Note: the PDK is modified. The flow below ran on IHP SG13G2 with a modified .lib file, in which the cells' delays, pin capacitances and power were randomly rescaled. The results are therefore not those of the original IHP SG13G2. The other PDK files (.lef, .gds, wire RC) are unchanged.

===== src/rtl/cmp_arbiter.sv =====
// cmp_arbiter: two requesters share one WIDTH-bit equality comparator.
// A round-robin arbiter picks one request at a time. The pair is latched and
// compared in BUSY, and the result is held in RESP until the owner takes it.
// Optional feature macro: CMP_ARBITER_STAT_EN adds two 16-bit saturating
// per-requester grant counters (grant0_cnt, grant1_cnt).
//
// Handshake semantics, for both request and response channels: a transfer
// happens on a rising clk edge where valid and ready are both 1. A requester
// may drop valid before ready and is then not captured. A response stays
// valid, with resp_eq unchanged, until its owner's ready is seen; there is
// no timeout.
module cmp_arbiter #(
    parameter int WIDTH = 32
) (
    input  logic             clk,
    input  logic             reset,
    // requester 0 (branch unit)
    input  logic             req0_valid,
    input  logic [WIDTH-1:0] req0_a,
    input  logic [WIDTH-1:0] req0_b,
    output logic             req0_ready,
    // requester 1 (trap unit)
    input  logic             req1_valid,
    input  logic [WIDTH-1:0] req1_a,
    input  logic [WIDTH-1:0] req1_b,
    output logic             req1_ready,
    // shared response channel, qualified per owner
    output logic             resp0_valid,
    output logic             resp1_valid,
    output logic             resp_eq,
    input  logic             resp0_ready,
    input  logic             resp1_ready,
`ifdef CMP_ARBITER_STAT_EN
    output logic [15:0]      grant0_cnt,
    output logic [15:0]      grant1_cnt,
`endif
    // FSM state for observation: 0 = IDLE, 1 = BUSY, 2 = RESP
    output logic [1:0]       dbg_state
);

    typedef enum logic [1:0] {
        ST_IDLE = 2'd0,
        ST_BUSY = 2'd1,
        ST_RESP = 2'd2
    } state_t;

    state_t           state;
    state_t           state_nxt;

    logic [WIDTH-1:0] a_q;
    logic [WIDTH-1:0] b_q;
    logic             owner_q;   // requester that owns the current operation
    logic             rr_last;   // requester granted most recently
    logic             any_valid;
    logic             sel_owner; // requester that would win a grant this cycle
    logic [WIDTH-1:0] sel_a;
    logic [WIDTH-1:0] sel_b;
    logic             hs;        // a request handshake happens this cycle
    logic             owner_ack; // the owner consumes its response this cycle
    logic             cmp_eq;

    assign dbg_state = state;

    // Pick a requester: a lone requester wins; on contention the one not
    // granted most recently wins.
    always_comb begin
        any_valid = req0_valid | req1_valid;
        sel_owner = 1'b0;
        if (req0_valid && req1_valid) begin
            sel_owner = ~rr_last;
        end else if (req1_valid) begin
            sel_owner = 1'b1;
        end
        sel_a = sel_owner ? req1_a : req0_a;
        sel_b = sel_owner ? req1_b : req0_b;
    end

    // The single shared comparator, fed only by the latched operands so that
    // operand changes after the handshake cannot reach the result.
    assign cmp_eq = (a_q == b_q);

    // Next-state and handshake outputs; readies are held low during reset.
    always_comb begin
        state_nxt   = state;
        req0_ready  = 1'b0;
        req1_ready  = 1'b0;
        resp0_valid = 1'b0;
        resp1_valid = 1'b0;
        hs          = 1'b0;
        owner_ack   = 1'b0;
        case (state)
            ST_IDLE: begin
                if (reset && any_valid) begin
                    req0_ready = ~sel_owner;
                    req1_ready = sel_owner;
                    hs         = 1'b1;
                    state_nxt  = ST_BUSY;
                end
            end
            ST_BUSY: begin
                state_nxt = ST_RESP;
            end
            ST_RESP: begin
                resp0_valid = ~owner_q;
                resp1_valid = owner_q;
                owner_ack   = owner_q ? resp1_ready : resp0_ready;
                if (owner_ack) begin
                    state_nxt = ST_IDLE;
                end
            end
            default: begin
                state_nxt = ST_IDLE;
            end
        endcase
    end

    // State, operand latch, owner, round-robin pointer and registered result.
    always_ff @(posedge clk) begin
        if (!reset) begin
            state   <= ST_IDLE;
            a_q     <= '0;
            b_q     <= '0;
            owner_q <= 1'b0;
            rr_last <= 1'b1;   // requester 0 wins the first contention
            resp_eq <= 1'b0;
        end else begin
            state <= state_nxt;
            if (hs) begin
                a_q     <= sel_a;
                b_q     <= sel_b;
                owner_q <= sel_owner;
                rr_last <= sel_owner;
            end
            if (state == ST_BUSY) begin
                resp_eq <= cmp_eq;
            end
        end
    end

`ifdef CMP_ARBITER_STAT_EN
    localparam logic [15:0] CNT_MAX = 16'hFFFF;

    // Per-requester grant counters, saturating at all-ones.
    always_ff @(posedge clk) begin
        if (!reset) begin
            grant0_cnt <= '0;
            grant1_cnt <= '0;
        end else begin
            if (req0_valid && req0_ready && grant0_cnt != CNT_MAX) begin
                grant0_cnt <= grant0_cnt + 16'd1;
            end
            if (req1_valid && req1_ready && grant1_cnt != CNT_MAX) begin
                grant1_cnt <= grant1_cnt + 16'd1;
            end
        end
    end
`endif

endmodule


===== config.mk =====
export PLATFORM = ihp-sg13g2
export DESIGN_NAME = cmp_arbiter
export DESIGN_NICKNAME = d
export VERILOG_FILES = /design/src/rtl/cmp_arbiter.sv
export SDC_FILE = /design/constraint.sdc
export NUM_CORES = 1
export LEC_CHECK = 0
export ABC_CLOCK_PERIOD_IN_PS = 1700
export BUFFER_PORTS_ARGS = -buffer_cell sg13g2_buf_2
export CAP_MARGIN = 15
export CORE_ASPECT_RATIO = 2
export CORE_MARGIN = 20
export CORE_UTILIZATION = 50
export CTS_CLUSTER_DIAMETER = 40
export CTS_CLUSTER_SIZE = 4
export DETAILED_ROUTE_END_ITERATION = 7
export LIB_FILES = /design/modified/sg13g2_stdcell_typ_1p20V_25C.lib
export PLACE_DENSITY_LB_ADDON = 0.1
export SLEW_MARGIN = 20
export SYNTH_ARGS = -nofsm -noshare
export SYNTH_HDL_FRONTEND = slang
export SYNTH_SLANG_ARGS = --single-unit

===== constraint.sdc =====
create_clock -name clk -period 1.7 [get_ports clk]
set_clock_uncertainty 0.15 [all_clocks]
set_input_delay 0.34 -clock clk [delete_from_list [all_inputs] [get_ports clk]]
set_output_delay 0.34 -clock clk [all_outputs]
set_load 0.01 [all_outputs]

===== ihp-sg13g2_excerpts/config.mk =====
# Some lines of ihp-sg13g2/config.mk
# A value set with ?= is a default, which the design's own settings replace.
export DONT_USE_CELLS += \
sg13g2_lgcp_1 \
sg13g2_sighold \
sg13g2_slgcp_1 \
sg13g2_dfrbp_2
export IO_PLACER_V ?= Metal2
export IO_PLACER_H ?= Metal3
export CORE_MARGIN ?= 17.5
export PLACE_DENSITY ?= 0.65
export MIN_ROUTING_LAYER    ?= Metal2
export MAX_ROUTING_LAYER    ?= Metal5

===== ihp-sg13g2_excerpts/tech.lef =====
# Some lines of ihp-sg13g2/lef/sg13g2_tech.lef
LAYER Metal1
  TYPE ROUTING ;
  DIRECTION HORIZONTAL ;
  PITCH 0.42 ;
  WIDTH 0.16 ;
END Metal1
LAYER Metal2
  TYPE ROUTING ;
  DIRECTION VERTICAL ;
  PITCH 0.48 ;
  WIDTH 0.20 ;
END Metal2
LAYER Metal3
  TYPE ROUTING ;
  DIRECTION HORIZONTAL ;
  PITCH 0.42 ;
  WIDTH 0.20 ;
END Metal3
LAYER Metal4
  TYPE ROUTING ;
  DIRECTION VERTICAL ;
  PITCH 0.48 ;
  WIDTH 0.20 ;
END Metal4
LAYER Metal5
  TYPE ROUTING ;
  DIRECTION HORIZONTAL ;
  PITCH 0.42 ;
  WIDTH 0.20 ;
END Metal5
# Some lines of ihp-sg13g2/lef/sg13g2_stdcell.lef
SITE CoreSite
  CLASS CORE ;
  SIZE 0.48 BY 3.78 ;
END CoreSite

===== ihp-sg13g2_excerpts/setRC.tcl =====
# Some lines of ihp-sg13g2/setRC.tcl
# Resistance in kohm and capacitance in pF, per um of wire. Final timing uses extracted values instead.
set_layer_rc -layer Metal2 -resistance 2.53519E-03 -capacitance 1.69121E-04
set_layer_rc -layer Metal3 -resistance 1.54329E-03 -capacitance 1.82832E-04
set_layer_rc -layer Metal4 -resistance 6.31424E-04 -capacitance 1.66454E-04
set_layer_rc -layer Metal5 -resistance 6.84051E-04 -capacitance 8.57431E-05
set_wire_rc -signal -resistance 2.07259E-03 -capacitance 1.73072E-04
set_wire_rc -clock -resistance 2.48603E-03 -capacitance 1.44812E-04

===== ihp-sg13g2_excerpts/modified/cells.lib =====
/* Modified .lib (not the original IHP SG13G2 values) */
/* Excerpt of the modified library that the flow read. It holds, for a selection of cell families,
   the type with the most total area after synthesis of the first run. It also covers part of the
   worst setup path after synthesis of the first run. Delay tables are given for some arcs of that
   path, cut to the rows and columns near its slews and loads. Further tables are examples, with
   their first few index points only. Other cells, attributes and tables are omitted. */
/* /design/modified/sg13g2_stdcell_typ_1p20V_25C.lib (modified) */
library (sg13g2_stdcell_typ_1p20V_25C) {
  delay_model : table_lookup;
  capacitive_load_unit (1,pf);
  leakage_power_unit : "1pW";
  time_unit : "1ns";
  voltage_unit : "1V";
  nom_voltage : 1.2;
  power_lut_template (POWER_7x7ds1) {
    variable_1 : input_transition_time;
    variable_2 : total_output_net_capacitance;
  }
  lu_table_template (TIMING_DELAY_7x7ds1) {
    variable_1 : input_net_transition;
    variable_2 : total_output_net_capacitance;
  }
  power_lut_template (passive_POWER_7x1ds1) {
    variable_1 : input_transition_time;
  }
  cell (sg13g2_a21oi_1) {
    area : 9.072;
    cell_leakage_power : 103.029;
    pin (Y) {
      direction : "output";
      function : "!((A1*A2)+B1)";
      timing () {
        related_pin : "A1";
        timing_sense : negative_unate;
        timing_type : combinational;
        cell_rise (TIMING_DELAY_7x7ds1) {
          index_1 ("0.0186, 0.0966");
          index_2 ("0.001, 0.0234, 0.039");
          values ( \
            "0.0440956, 0.167981, 0.252612", \
            "0.0682889, 0.198492, 0.283522" \
          );
        }
      }
    }
    pin (A1) {
      direction : "input";
      capacitance : 0.0030742;
    }
    pin (A2) {
      direction : "input";
      capacitance : 0.00311048;
    }
    pin (B1) {
      direction : "input";
      capacitance : 0.00293586;
    }
  }
  cell (sg13g2_and2_2) {
    area : 10.8864;
    cell_leakage_power : 216.63;
    pin (X) {
      direction : "output";
      function : "(A*B)";
      timing () {
        related_pin : "A";
        timing_sense : positive_unate;
        timing_type : combinational;
        cell_rise (TIMING_DELAY_7x7ds1) {
          index_1 ("0.0186, 0.0966");
          index_2 ("0.001, 0.0468, 0.078");
          values ( \
            "0.123942, 0.24146, 0.307913", \
            "0.178847, 0.297636, 0.364088" \
          );
        }
      }
    }
    pin (A) {
      direction : "input";
      capacitance : 0.00294482;
    }
    pin (B) {
      direction : "input";
      capacitance : 0.00296174;
    }
  }
  cell (sg13g2_buf_4) {
    area : 14.5152;
    pin (X) {
      direction : "output";
      function : "A";
      timing () {
        related_pin : "A";
        timing_sense : positive_unate;
        timing_type : combinational;
        cell_fall (TIMING_DELAY_7x7ds1) {
          index_1 ("0.0186, 0.0966");
          index_2 ("0.001, 0.0936, 0.156");
          values ( \
            "0.0549512, 0.111448, 0.142612", \
            "0.0878637, 0.145248, 0.17655" \
          );
        }
      }
    }
    pin (A) {
      direction : "input";
      capacitance : 0.0049979;
    }
  }
  cell (sg13g2_buf_8) {
    area : 23.5872;
    cell_leakage_power : 976.693;
    pin (X) {
      direction : "output";
      function : "A";
    }
    pin (A) {
      direction : "input";
      capacitance : 0.0115638;
    }
  }
  cell (sg13g2_dfrbpq_1) {
    area : 48.9888;
    cell_leakage_power : 331.835;
    pin (Q) {
      direction : "output";
      function : "IQ";
      timing () {
        related_pin : "CLK";
        timing_sense : non_unate;
        timing_type : rising_edge;
        cell_rise (TIMING_DELAY_7x7ds1) {
          index_1 ("0.0186, 0.0966");
          index_2 ("0.001, 0.0234");
          values ( \
            "0.203206, 0.288023", \
            "0.252048, 0.337613" \
          );
        }
      }
    }
    pin (CLK) {
      direction : "input";
      capacitance : 0.00282507;
      internal_power () {
        rise_power (passive_POWER_7x1ds1) {
          index_1 ("0.0186, 0.0966, 0.174");
          values ( \
            "0.0149132, 0.0143917, 0.0144273" \
          );
        }
      }
    }
    pin (D) {
      direction : "input";
      capacitance : 0.00144801;
    }
    pin (RESET_B) {
      direction : "input";
      capacitance : 0.00518839;
    }
    ff (IQ,IQN) {
      clear : "RESET_B'";
      clocked_on : "CLK";
      next_state : "D";
    }
  }
  cell (sg13g2_inv_4) {
    area : 10.8864;
    cell_leakage_power : 161.21;
    pin (Y) {
      direction : "output";
      function : "!(A)";
      timing () {
        related_pin : "A";
        timing_sense : negative_unate;
        timing_type : combinational;
        cell_fall (TIMING_DELAY_7x7ds1) {
          index_1 ("0.0186, 0.0966, 0.174");
          index_2 ("0.001, 0.0936, 0.156");
          values ( \
            "0.0190296, 0.0843737, 0.125123", \
            "0.037417, 0.137682, 0.182012", \
            "0.0467227, 0.177404, 0.229749" \
          );
        }
      }
    }
    pin (A) {
      direction : "input";
      capacitance : 0.0139142;
    }
  }
  cell (sg13g2_mux2_1) {
    area : 18.144;
    cell_leakage_power : 290.68;
    pin (X) {
      direction : "output";
      function : "(!S*A0)+(S*A1)";
      timing () {
        related_pin : "A0";
        timing_sense : positive_unate;
        timing_type : combinational;
        cell_rise (TIMING_DELAY_7x7ds1) {
          index_1 ("0.0186, 0.0966");
          index_2 ("0.001, 0.0234, 0.039");
          values ( \
            "0.0676534, 0.128128, 0.16614", \
            "0.0980647, 0.158824, 0.196918" \
          );
        }
      }
      internal_power () {
        related_pin : "S";
        rise_power (POWER_7x7ds1) {
          index_1 ("0.0186, 0.0966, 0.174");
          index_2 ("0.001, 0.0234, 0.039");
          values ( \
            "0.00934907, 0.00974109, 0.00976942", \
            "0.00925499, 0.00962713, 0.00968728", \
            "0.00922286, 0.00952207, 0.00958552" \
          );
        }
      }
    }
    pin (A0) {
      direction : "input";
      capacitance : 0.0035313;
    }
    pin (A1) {
      direction : "input";
      capacitance : 0.00366345;
    }
    pin (S) {
      direction : "input";
      capacitance : 0.00641389;
    }
  }
  cell (sg13g2_nand4_1) {
    area : 10.8864;
    cell_leakage_power : 122.706;
    pin (Y) {
      direction : "output";
      function : "!(A*B*C*D)";
      timing () {
        related_pin : "A";
        timing_sense : negative_unate;
        timing_type : combinational;
        cell_rise (TIMING_DELAY_7x7ds1) {
          index_1 ("0.0186, 0.0966");
          index_2 ("0.001, 0.0234, 0.039");
          values ( \
            "0.0288897, 0.0961975, 0.142028", \
            "0.0556768, 0.142038, 0.189252" \
          );
        }
      }
    }
    pin (A) {
      direction : "input";
      capacitance : 0.00338782;
    }
    pin (B) {
      direction : "input";
      capacitance : 0.0035522;
    }
    pin (C) {
      direction : "input";
      capacitance : 0.0035743;
    }
    pin (D) {
      direction : "input";
      capacitance : 0.00353922;
    }
  }
  cell (sg13g2_nor2_1) {
    area : 7.2576;
    cell_leakage_power : 91.2159;
    pin (Y) {
      direction : "output";
      function : "!(A+B)";
      timing () {
        related_pin : "B";
        timing_sense : negative_unate;
        timing_type : combinational;
        cell_rise (TIMING_DELAY_7x7ds1) {
          index_1 ("0.0186, 0.0966, 0.174");
          index_2 ("0.001, 0.0234, 0.039");
          values ( \
            "0.0318993, 0.151096, 0.232179", \
            "0.0524865, 0.182869, 0.264043", \
            "0.0636068, 0.212804, 0.295136" \
          );
        }
      }
      internal_power () {
        related_pin : "B";
        rise_power (POWER_7x7ds1) {
          index_1 ("0.0186, 0.0966, 0.174");
          index_2 ("0.001, 0.0234");
          values ( \
            "0.00285555, 0.00338965", \
            "0.00274891, 0.00306585", \
            "0.0029459, 0.00303757" \
          );
        }
      }
    }
    pin (A) {
      direction : "input";
      capacitance : 0.00434817;
    }
    pin (B) {
      direction : "input";
      capacitance : 0.00417426;
    }
  }
  cell (sg13g2_o21ai_1) {
    area : 9.072;
    cell_leakage_power : 81.0496;
    pin (Y) {
      direction : "output";
      function : "!((A1+A2)*B1)";
      timing () {
        related_pin : "A1";
        timing_sense : negative_unate;
        timing_type : combinational;
        cell_rise (TIMING_DELAY_7x7ds1) {
          index_1 ("0.0186, 0.0966");
          index_2 ("0.001, 0.0234");
          values ( \
            "0.0581521, 0.194555", \
            "0.082953, 0.222748" \
          );
        }
      }
    }
    pin (A1) {
      direction : "input";
      capacitance : 0.00340527;
    }
    pin (A2) {
      direction : "input";
      capacitance : 0.00337401;
    }
    pin (B1) {
      direction : "input";
      capacitance : 0.00324173;
    }
  }
  cell (sg13g2_or4_1) {
    area : 14.5152;
    cell_leakage_power : 148.931;
    pin (X) {
      direction : "output";
      function : "(A+B+C+D)";
      timing () {
        related_pin : "C";
        timing_sense : positive_unate;
        timing_type : combinational;
        cell_fall (TIMING_DELAY_7x7ds1) {
          index_1 ("0.0186, 0.0966, 0.174");
          index_2 ("0.001, 0.0234, 0.039");
          values ( \
            "0.231071, 0.351499, 0.409594", \
            "0.266692, 0.388009, 0.445868", \
            "0.296391, 0.418895, 0.476824" \
          );
        }
      }
    }
    pin (A) {
      direction : "input";
      capacitance : 0.00310542;
    }
    pin (B) {
      direction : "input";
      capacitance : 0.00299658;
    }
    pin (C) {
      direction : "input";
      capacitance : 0.00295727;
    }
    pin (D) {
      direction : "input";
      capacitance : 0.00285875;
    }
  }
  cell (sg13g2_tiehi) {
    area : 7.2576;
    cell_leakage_power : 44.1302;
    pin (L_HI) {
      direction : "output";
      function : "1";
    }
  }
  cell (sg13g2_xnor2_1) {
    area : 14.5152;
    cell_leakage_power : 239.563;
    pin (Y) {
      direction : "output";
      function : "!(A^B)";
      timing () {
        related_pin : "A";
        timing_sense : non_unate;
        timing_type : combinational;
        cell_rise (TIMING_DELAY_7x7ds1) {
          index_1 ("0.0186, 0.0966");
          index_2 ("0.001, 0.0234, 0.039");
          values ( \
            "0.0718029, 0.246068, 0.364778", \
            "0.108158, 0.28853, 0.40772" \
          );
        }
      }
    }
    pin (A) {
      direction : "input";
      capacitance : 0.0062964;
    }
    pin (B) {
      direction : "input";
      capacitance : 0.00569891;
    }
  }
}

The following results are with the modified .lib, not the original.
---- The excerpt's cells in the synthesized netlist of the first run ----
instances and area
  cell              count  total area (µm²)
  dfrbpq_1          69     3380.2
  mux2_1            65     1179.4
  nor2_1            133    965.3
  xnor2_1           23     333.8
  buf_8             6      141.5
  buf_4             6      87.1
  nand4_1           6      65.3
  inv_4             2      21.8
  a21oi_1           2      18.1
  o21ai_1           2      18.1
  or4_1             1      14.5
  and2_2            1      10.9
  tiehi             1      7.3
  other types (11)  103    972.5
  total             420    7215.9

---- Slew, load and delay along the worst setup path after synthesis of the first run ----
Ideal clock, no wire load.
launch
  path type ............................... in2out
  arrival at the input port ............... 0.3400 ns
arc by arc
  cell    arc     transitions   slew at the input (ns)  fanout  load capacitance (pF)  arc delay (ns)
  inv_4   A -> Y  rise -> fall  0.0000                  4       0.0132                 0.0222
  or4_1   C -> X  fall -> fall  0.0157                  1       0.0048                 0.2501
  buf_4   A -> X  fall -> fall  0.0665                  5       0.0289                 0.0923
  buf_4   A -> X  fall -> fall  0.0335                  10      0.0424                 0.0866
  buf_4   A -> X  fall -> fall  0.0412                  10      0.0436                 0.0906
  nor2_1  B -> Y  fall -> rise  0.0421                  1       0.0100                 0.0874
at the end point
  arrival ................................. 0.9691 ns
  required time ........................... 1.2100 ns
  setup slack ............................. 0.2409 ns

The following results are with the modified .lib, not the original.
==> out/results.tsv, run 1 <==
metric	value	unit
run_status	finished, violations left	
violations_in_the_final_reports	fanout limit, setup timing	
seq_power_share	49.4	%
final-instance-count-excl-fill	683	
htreeDepth	4	
clk-insertion-delay-late	0.29	ns
ir_worst_vdd	0.004453	V
most-common-layout-cells	sg13g2_buf_2 (151), sg13g2_nor2_1 (133), sg13g2_tiehi (69)	
core	0.01405	mm2
chipWidth	124.9	um
critPathArrivalTime	1.22	ns
route.final.wire_length	16400	um
detailedPlacementHpwl	13560	um
fanout_violations	1	
syn_inst	420	
post_layout_min_period	1.707	ns
p_int	5.585	mW
p_leak	294.5	nW
dp.cells	649	
first_pass_grt_wire_length	25230	um
boundaryPins	141	
seq_area_frac_synth	46.84	%
grt_usage	8.778	%
dieArea	0.02622	mm2
synthesis.area	0.007216	mm2
metal2Wirelength	9710	um
drt-initial-drc-count	134	
area_delta_synth_final	38.32	%
nets	808	
rsz_0062_raised_after_global_routing	yes	
clk_pin_slew_worst_paths	0.03	ns
critical_path.reg2reg.endpoint	b_q[26]	
critPathMaxFanout	2	
hold-path-cell-count	3	
placementRows	44	
gr-total-overflow	0	
fillerInstances	686	
first_pass_iters	4	
maxSlewViolCount	0	
largest_net_degree_at_the_start_of_global_routing	17	
p_sw_share	16.38	%
timing.final.setup_violations	1	
timing.critical_path.from_type	flop	
syn_area_per_cell	17.18	um2
vias_per_cell	5.116	
tritoncts	done	
maxCapViolations	0	
grt_pass1_vias	3728	
rr_worst_depth	9	
cts_buffer_depth	2	
powerDensity	669.3	mW/mm2
timing.critical_path.required	1.21	ns
drive_above_1_share	26.79	%
numCtsBuffers	17	
util_after_layout	71.04	%
largest_cells_by_area_after_synthesis	sg13g2_dfrbpq_1 (47%), sg13g2_mux2_1 (16%), sg13g2_nor2_1 (13%)	
regToRegSetupSlack	0.10	ns
fp.dieH	209.9	um
cp-end-kind	output port	
min_path_type	input pin to flop	
n_antenna_cell	0	
route.metal3.wl	6317	um
synth_top_cell_area_share	46.84	%
initial_utilization	51.36	%
cts-hold-fix-buffers	0	
multiInputGateArea	0.003427	mm2
clockRootBuffer	sg13g2_buf_8	
route.detailed.drc	0	
routedWlPerCell	24.01	um
net-switching-power	1.094	mW
comb_power_share	11.7	%
timing.hold.worst.start	reset	
route.metal4.wl	373	um
max_clock_freq	585.7	MHz
finalCritPeriodShare	100.4	%
well_tap_count	0	
path_class	flop to output port	
post_route_antenna_net_violation_count	0	
max_slew.worst_pin.slew	0.2296	ns
tritoncts_sinks	69	
relSlewSlack	90.84	%
dr_total_vias	3494	
warning_count_from_the_yosys_run	1	
post-route-worst-setup-slack	-0.007364	ns
synth_cell_types	24	
ys_seq_elements	69	
r2r-start	dbg_state[0]	
timing_hold_violations_final	0	
grt_antenna_before_repair	0	
port-buffer-count	140	
mostFrequentLayoutCell	sg13g2_buf_2	
finalWeightedCongestion	0.5913	
synth_top_area_cell	sg13g2_dfrbpq_1	
p_clk_share	39.0	%
worst_hold_path.endpoint	rr_last	
seqCellArea	0.003384	mm2
[flip-flops by register name, indices dropped and copies added, names as in the netlist]
register / count
b_q: 32
a_q: 32
dbg_state: 2
owner_q: 1
rr_last: 1
resp_eq: 1
[critical path: stages, from the launching register on]
cell and delay [ns]:
sg13g2_dfrbpq_2 0.24, sg13g2_or4_1 0.31, sg13g2_buf_4 0.10, sg13g2_inv_4 0.03, sg13g2_and2_2 0.16, sg13g2_buf_2 0.09
[routing by layer]
layer / track usage (%) / share of wire, %
Metal5: 0 / 0
Metal4: 0 / 2.3
Metal3: 12.20 / 39
Metal2: 24.38 / 59
[final cells by class]
type / count / share of cell area (%)
repair buffers: 196 / 18.11
tie cells: 69 / 5.017
inverters: 4 / 0.3272
clock buffers: 28 / 8.308
multi-input cells: 317 / 34.34
flip-flops and latches: 69 / 33.90
[cells by family after synthesis]
| family | Yosys count | synth area share, % |
|---|---|---|
| AOI/OAI and AO/OA | 5 | 0.7040 |
| xor gates and xnor gates | 32 | 6.437 |
| buffers and inverters | 33 | 5.557 |
| DFF | 69 | 46.84 |
| muxes | 65 | 16.34 |
| other | 1 | 0.1006 |
| and+or+nand+nor | 215 | 24.01 |
[synthesized netlist by cell type (all sizes together)]
library cell,instances
a21oi,3
and2,2
buf,29
dfrbpq,69
inv,4
mux2,65
nand2,1
nand2b,2
nand3,2
nand4,6
nor2,133
nor3,64
nor4,4
o21ai,2
or4,1
tiehi,1
xnor2,23
xor2,9
[metrics by stage]
| step | setup slack (ns) | hold slack [ns] | cell area, um2 | setup TNS (ns) | power [mW] |
|---|---|---|---|---|---|
| finish | -0.007364 | 0.1702 | 9981 | -0.007364 | 6.680 |
| global route | -0.02836 | 0.1557 | 9981 | -0.03028 | 6.848 |
| CTS | 0.007108 | 0.1412 | 9959 | 0 | 6.706 |
| detailed placement | -0.06447 | 0.2236 | 9096 | -0.2056 | 4.084 |
| global placement | 0.01762 | 0.2271 | 9088 | 0 | 4.066 |
| floorplan | 0.2409 | 0.2091 | 7709 | 0 | 3.821 |
[power groups by stage]
stage	Sequential, mW	Combinational (mW)	Clock (mW)
2_1_floorplan	3.30	0.522	0
3_3_place_gp	3.32	0.751	0
3_5_place_dp	3.32	0.764	0
4_1_cts	3.30	0.777	2.63
5_1_grt	3.31	0.849	2.69
6_report	3.30	0.780	2.60
[worst max-delay path by stage]
| stage | from | to | slack (ns) |
|---|---|---|---|
| 2_1_floorplan | reset | req0_ready | 0.24 |
| 3_3_place_gp | req0_valid | b_q[26] | 0.02 |
| 3_5_place_dp | reset | b_q[26] | -0.06 |
| 4_1_cts | dbg_state[0] | req1_ready | 0.007 |
| 5_1_grt | dbg_state[0] | req1_ready | -0.03 |
| 6_report | dbg_state[0] | req1_ready | -0.007 |
[timing repair]
item,CTS,global route
pin swaps,1,1
setup buffers,4,2
resized for setup,3,0
endpoints found under the setup margin,2,2
Note: power is estimated with default switching activity, not from simulation.
==> run 2, diff against run 1 <==
- ABC_AREA: unset -> 1
The following results are with the modified .lib, not the original.
==> out/results.tsv, run 2 <==
metric	value	unit
run_status	finished, violations left	
violations_in_the_final_reports	fanout limit	
dr_total_vias	3539	
util_after_layout	72.65	%
most_common_cell_type_on_the_critical_path	sg13g2_buf_4	
seq_power_share	50.1	%
p_sw_share	15.68	%
htreeDepth	4	
critPathMaxFanout	8	
post-synth-top-count-cell	sg13g2_nor2_1	
powerDensity	688.2	mW/mm2
warning_count_from_the_yosys_run	1	
clk-insertion-delay-late	0.30	ns
ir_worst_vdd	0.01421	V
max_slew.worst_pin.slew	0.2265	ns
clk_pin_slew_worst_paths	0.03	ns
final-instance-count-excl-fill	679	
final_cell_area	0.009357	mm2
tritoncts_sinks	69	
placed_cell_area	0.008493	mm2
relSlewSlack	90.97	%
grt_pass1_vias	3641	
timing.final.setup_violations	0	
rr_worst_depth	10	
seq_area_frac_synth	50.69	%
first_pass_grt_wire_length	25380	um
post_route_antenna_net_violation_count	0	
hold-path-cell-count	2	
route.detailed.drc	0	
largest_cells_by_area_after_synthesis	sg13g2_dfrbpq_1 (51%), sg13g2_nor2_1 (8.1%), sg13g2_a22oi_1 (6.3%)	
dieArea	0.02474	mm2
routedWlPerCell	24.86	um
timing_hold_violations_final	0	
p_leak	252.9	nW
critPathArrivalTime	1.10	ns
post_layout_min_period	1.586	ns
fanout_violations	1	
cts-hold-fix-buffers	0	
finalCritPeriodShare	93.32	%
placementRows	42	
comb_power_share	9.4	%
grt_antenna_before_repair	0	
drive_above_1_share	25.33	%
first_pass_iters	5	
gr-total-overflow	0	
port-buffer-count	140	
net-switching-power	1.010	mW
fp.dieH	203.3	um
syn_inst	416	
timing.critical_path.slowest_stage_cell	sg13g2_dfrbpq_1	
initial_utilization	51.79	%
most-common-layout-cells	sg13g2_buf_2 (146), sg13g2_nor2_1 (74), sg13g2_dfrbpq_1 (69), sg13g2_tiehi (69), sg13g2_nand2_1 (57)	
cp_cell_instances	nor2_1 -> nand2b_1 -> buf_4 -> nor2b_2 -> buf_4 -> buf_2	
largest_net_degree_at_the_start_of_global_routing	17	
detailedPlacementHpwl	14340	um
rsz_0062_raised_after_global_routing	no	
netlist_top_cells_count	sg13g2_nor2_1 (74), sg13g2_dfrbpq_1 (69), sg13g2_nand2_1 (57), sg13g2_a21oi_1 (43), sg13g2_a22oi_1 (39)	
cp-end-kind	output port	
grt_usage	9.643	%
vias_per_cell	5.212	
drt-initial-drc-count	226	
synthesis.area	0.006670	mm2
synth_top_cell_area_share	50.69	%
synth_cell_types	21	
boundaryPins	141	
maxCapViolations	0	
chipWidth	121.7	um
tritoncts	done	
core	0.01288	mm2
timing.critical_path.from_type	flop	
timing.critical_path.required	1.21	ns
p_clk_share	40.5	%
dominantRegCellSynth	sg13g2_dfrbpq_1	
area_delta_synth_final	40.29	%
syn_area_per_cell	16.03	um2
numCtsBuffers	17	
ys_seq_elements	69	
cp_slowest_stage_delay	0.26	ns
synth_top_area_cell	sg13g2_dfrbpq_1	
dp.cells	648	
p_int	5.429	mW
clockRootBuffer	sg13g2_buf_8	
mostFrequentLayoutCell	sg13g2_buf_2	
fillerInstances	646	
n_antenna_cell	0	
max_clock_freq	630.4	MHz
maxSlewViolCount	0	
well_tap_count	0	
nets	804	
route.final.wire_length	16880	um
path_class	flop to output port	
cts_buffer_depth	2	
min_path_type	input pin to flop	
finalWeightedCongestion	0.5841	
run 2: cell types whose count changed after synthesis, moves of 26 or more:
cell             change
sg13g2_a221oi_1     +26
sg13g2_nor3_1       -60
sg13g2_nand2_1      +56
sg13g2_a22oi_1      +39
sg13g2_nor2_1       -59
sg13g2_a21oi_1      +41
sg13g2_mux2_1       -65
sg13g2_nor2b_1      +27
run 2: logic make-up (layout without fill, tap and decap cells):
| kind of cell | Yosys count | after routing | share of synthesized area (%) |
|---|---|---|---|
| XOR/XNOR | 19 | 19 | 4.136 |
| flip-flops | 69 | 69 | 50.69 |
| other | 1 | 69 | 0.1088 |
| buffers and inverters | 51 | 246 | 7.836 |
| AO/OA/AOI/OAI | 111 | 111 | 18.26 |
| AND/OR/NAND/NOR | 165 | 165 | 18.97 |
run 2: stage by stage:
stage / hold slack, ns / worst slack, ns / TNS [ns] / power (mW)
floorplan: 0.2231 / 0.3926 / 0 / 3.607
global placement: 0.2520 / 0.1314 / 0 / 3.826
detailed placement: 0.2612 / -0.04627 / -0.2137 / 3.844
CTS: 0.04975 / 0.04705 / 0 / 6.457
global route: 0.04832 / 0.004335 / 0 / 6.588
finish: 0.06236 / 0.1136 / 0 / 6.439
run 2: layout make-up:
class                      count  area (um2)  share of cell area [%]
timing repair buffer         195        1760                   18.81
inverter                      23       127.0                   1.357
tie                           69       500.8                   5.352
sequential                    69        3380                   36.13
clock buffer                  28       829.2                   8.862
multi-input combinational    295        2760                   29.49
run 2: critical path, delay by kind of cell, from the launching register on:
family	cells	cell delay (ns)
buffers and inverters	3	0.29
DFF	1	0.26
and+or+nand+nor	3	0.24
run 2: what timing repair did:
item,in CTS,in global routing
setup buffers,3,0
cloned,0,0
endpoints found under the hold margin,0,0
resized for setup,0,1
endpoints found under the setup margin,2,1
run 2: final timing paths:
path / startpoint / to / slack, ns
min reg2reg: b_q[16] / b_q[16] / 0.27
max reg2reg: dbg_state[1] / b_q[4] / 0.18
min: reset / resp_eq / 0.06
max: dbg_state[1] / req0_ready / 0.11
run 2: power by group through the flow:
stage | clock network (mW) | registers (mW) | logic [mW]
after floorplan | 0 | 3.23 | 0.380
after global placement | 0 | 3.25 | 0.581
after detailed placement | 0 | 3.25 | 0.596
after CTS | 2.63 | 3.23 | 0.603
after global routing | 2.69 | 3.23 | 0.664
final | 2.61 | 3.22 | 0.607
run 2: per-layer routing:
| layer | vias to the layer above | track usage (%) | routed length [um] |
|---|---|---|---|
| Metal1 | 1944 | - | - |
| Metal2 | 1513 | 26.35 | 9812 |
| Metal3 | 82 | 13.38 | 6601 |
| Metal4 | 0 | 0.07407 | 463 |
| Metal5 | - | 0 | 0 |
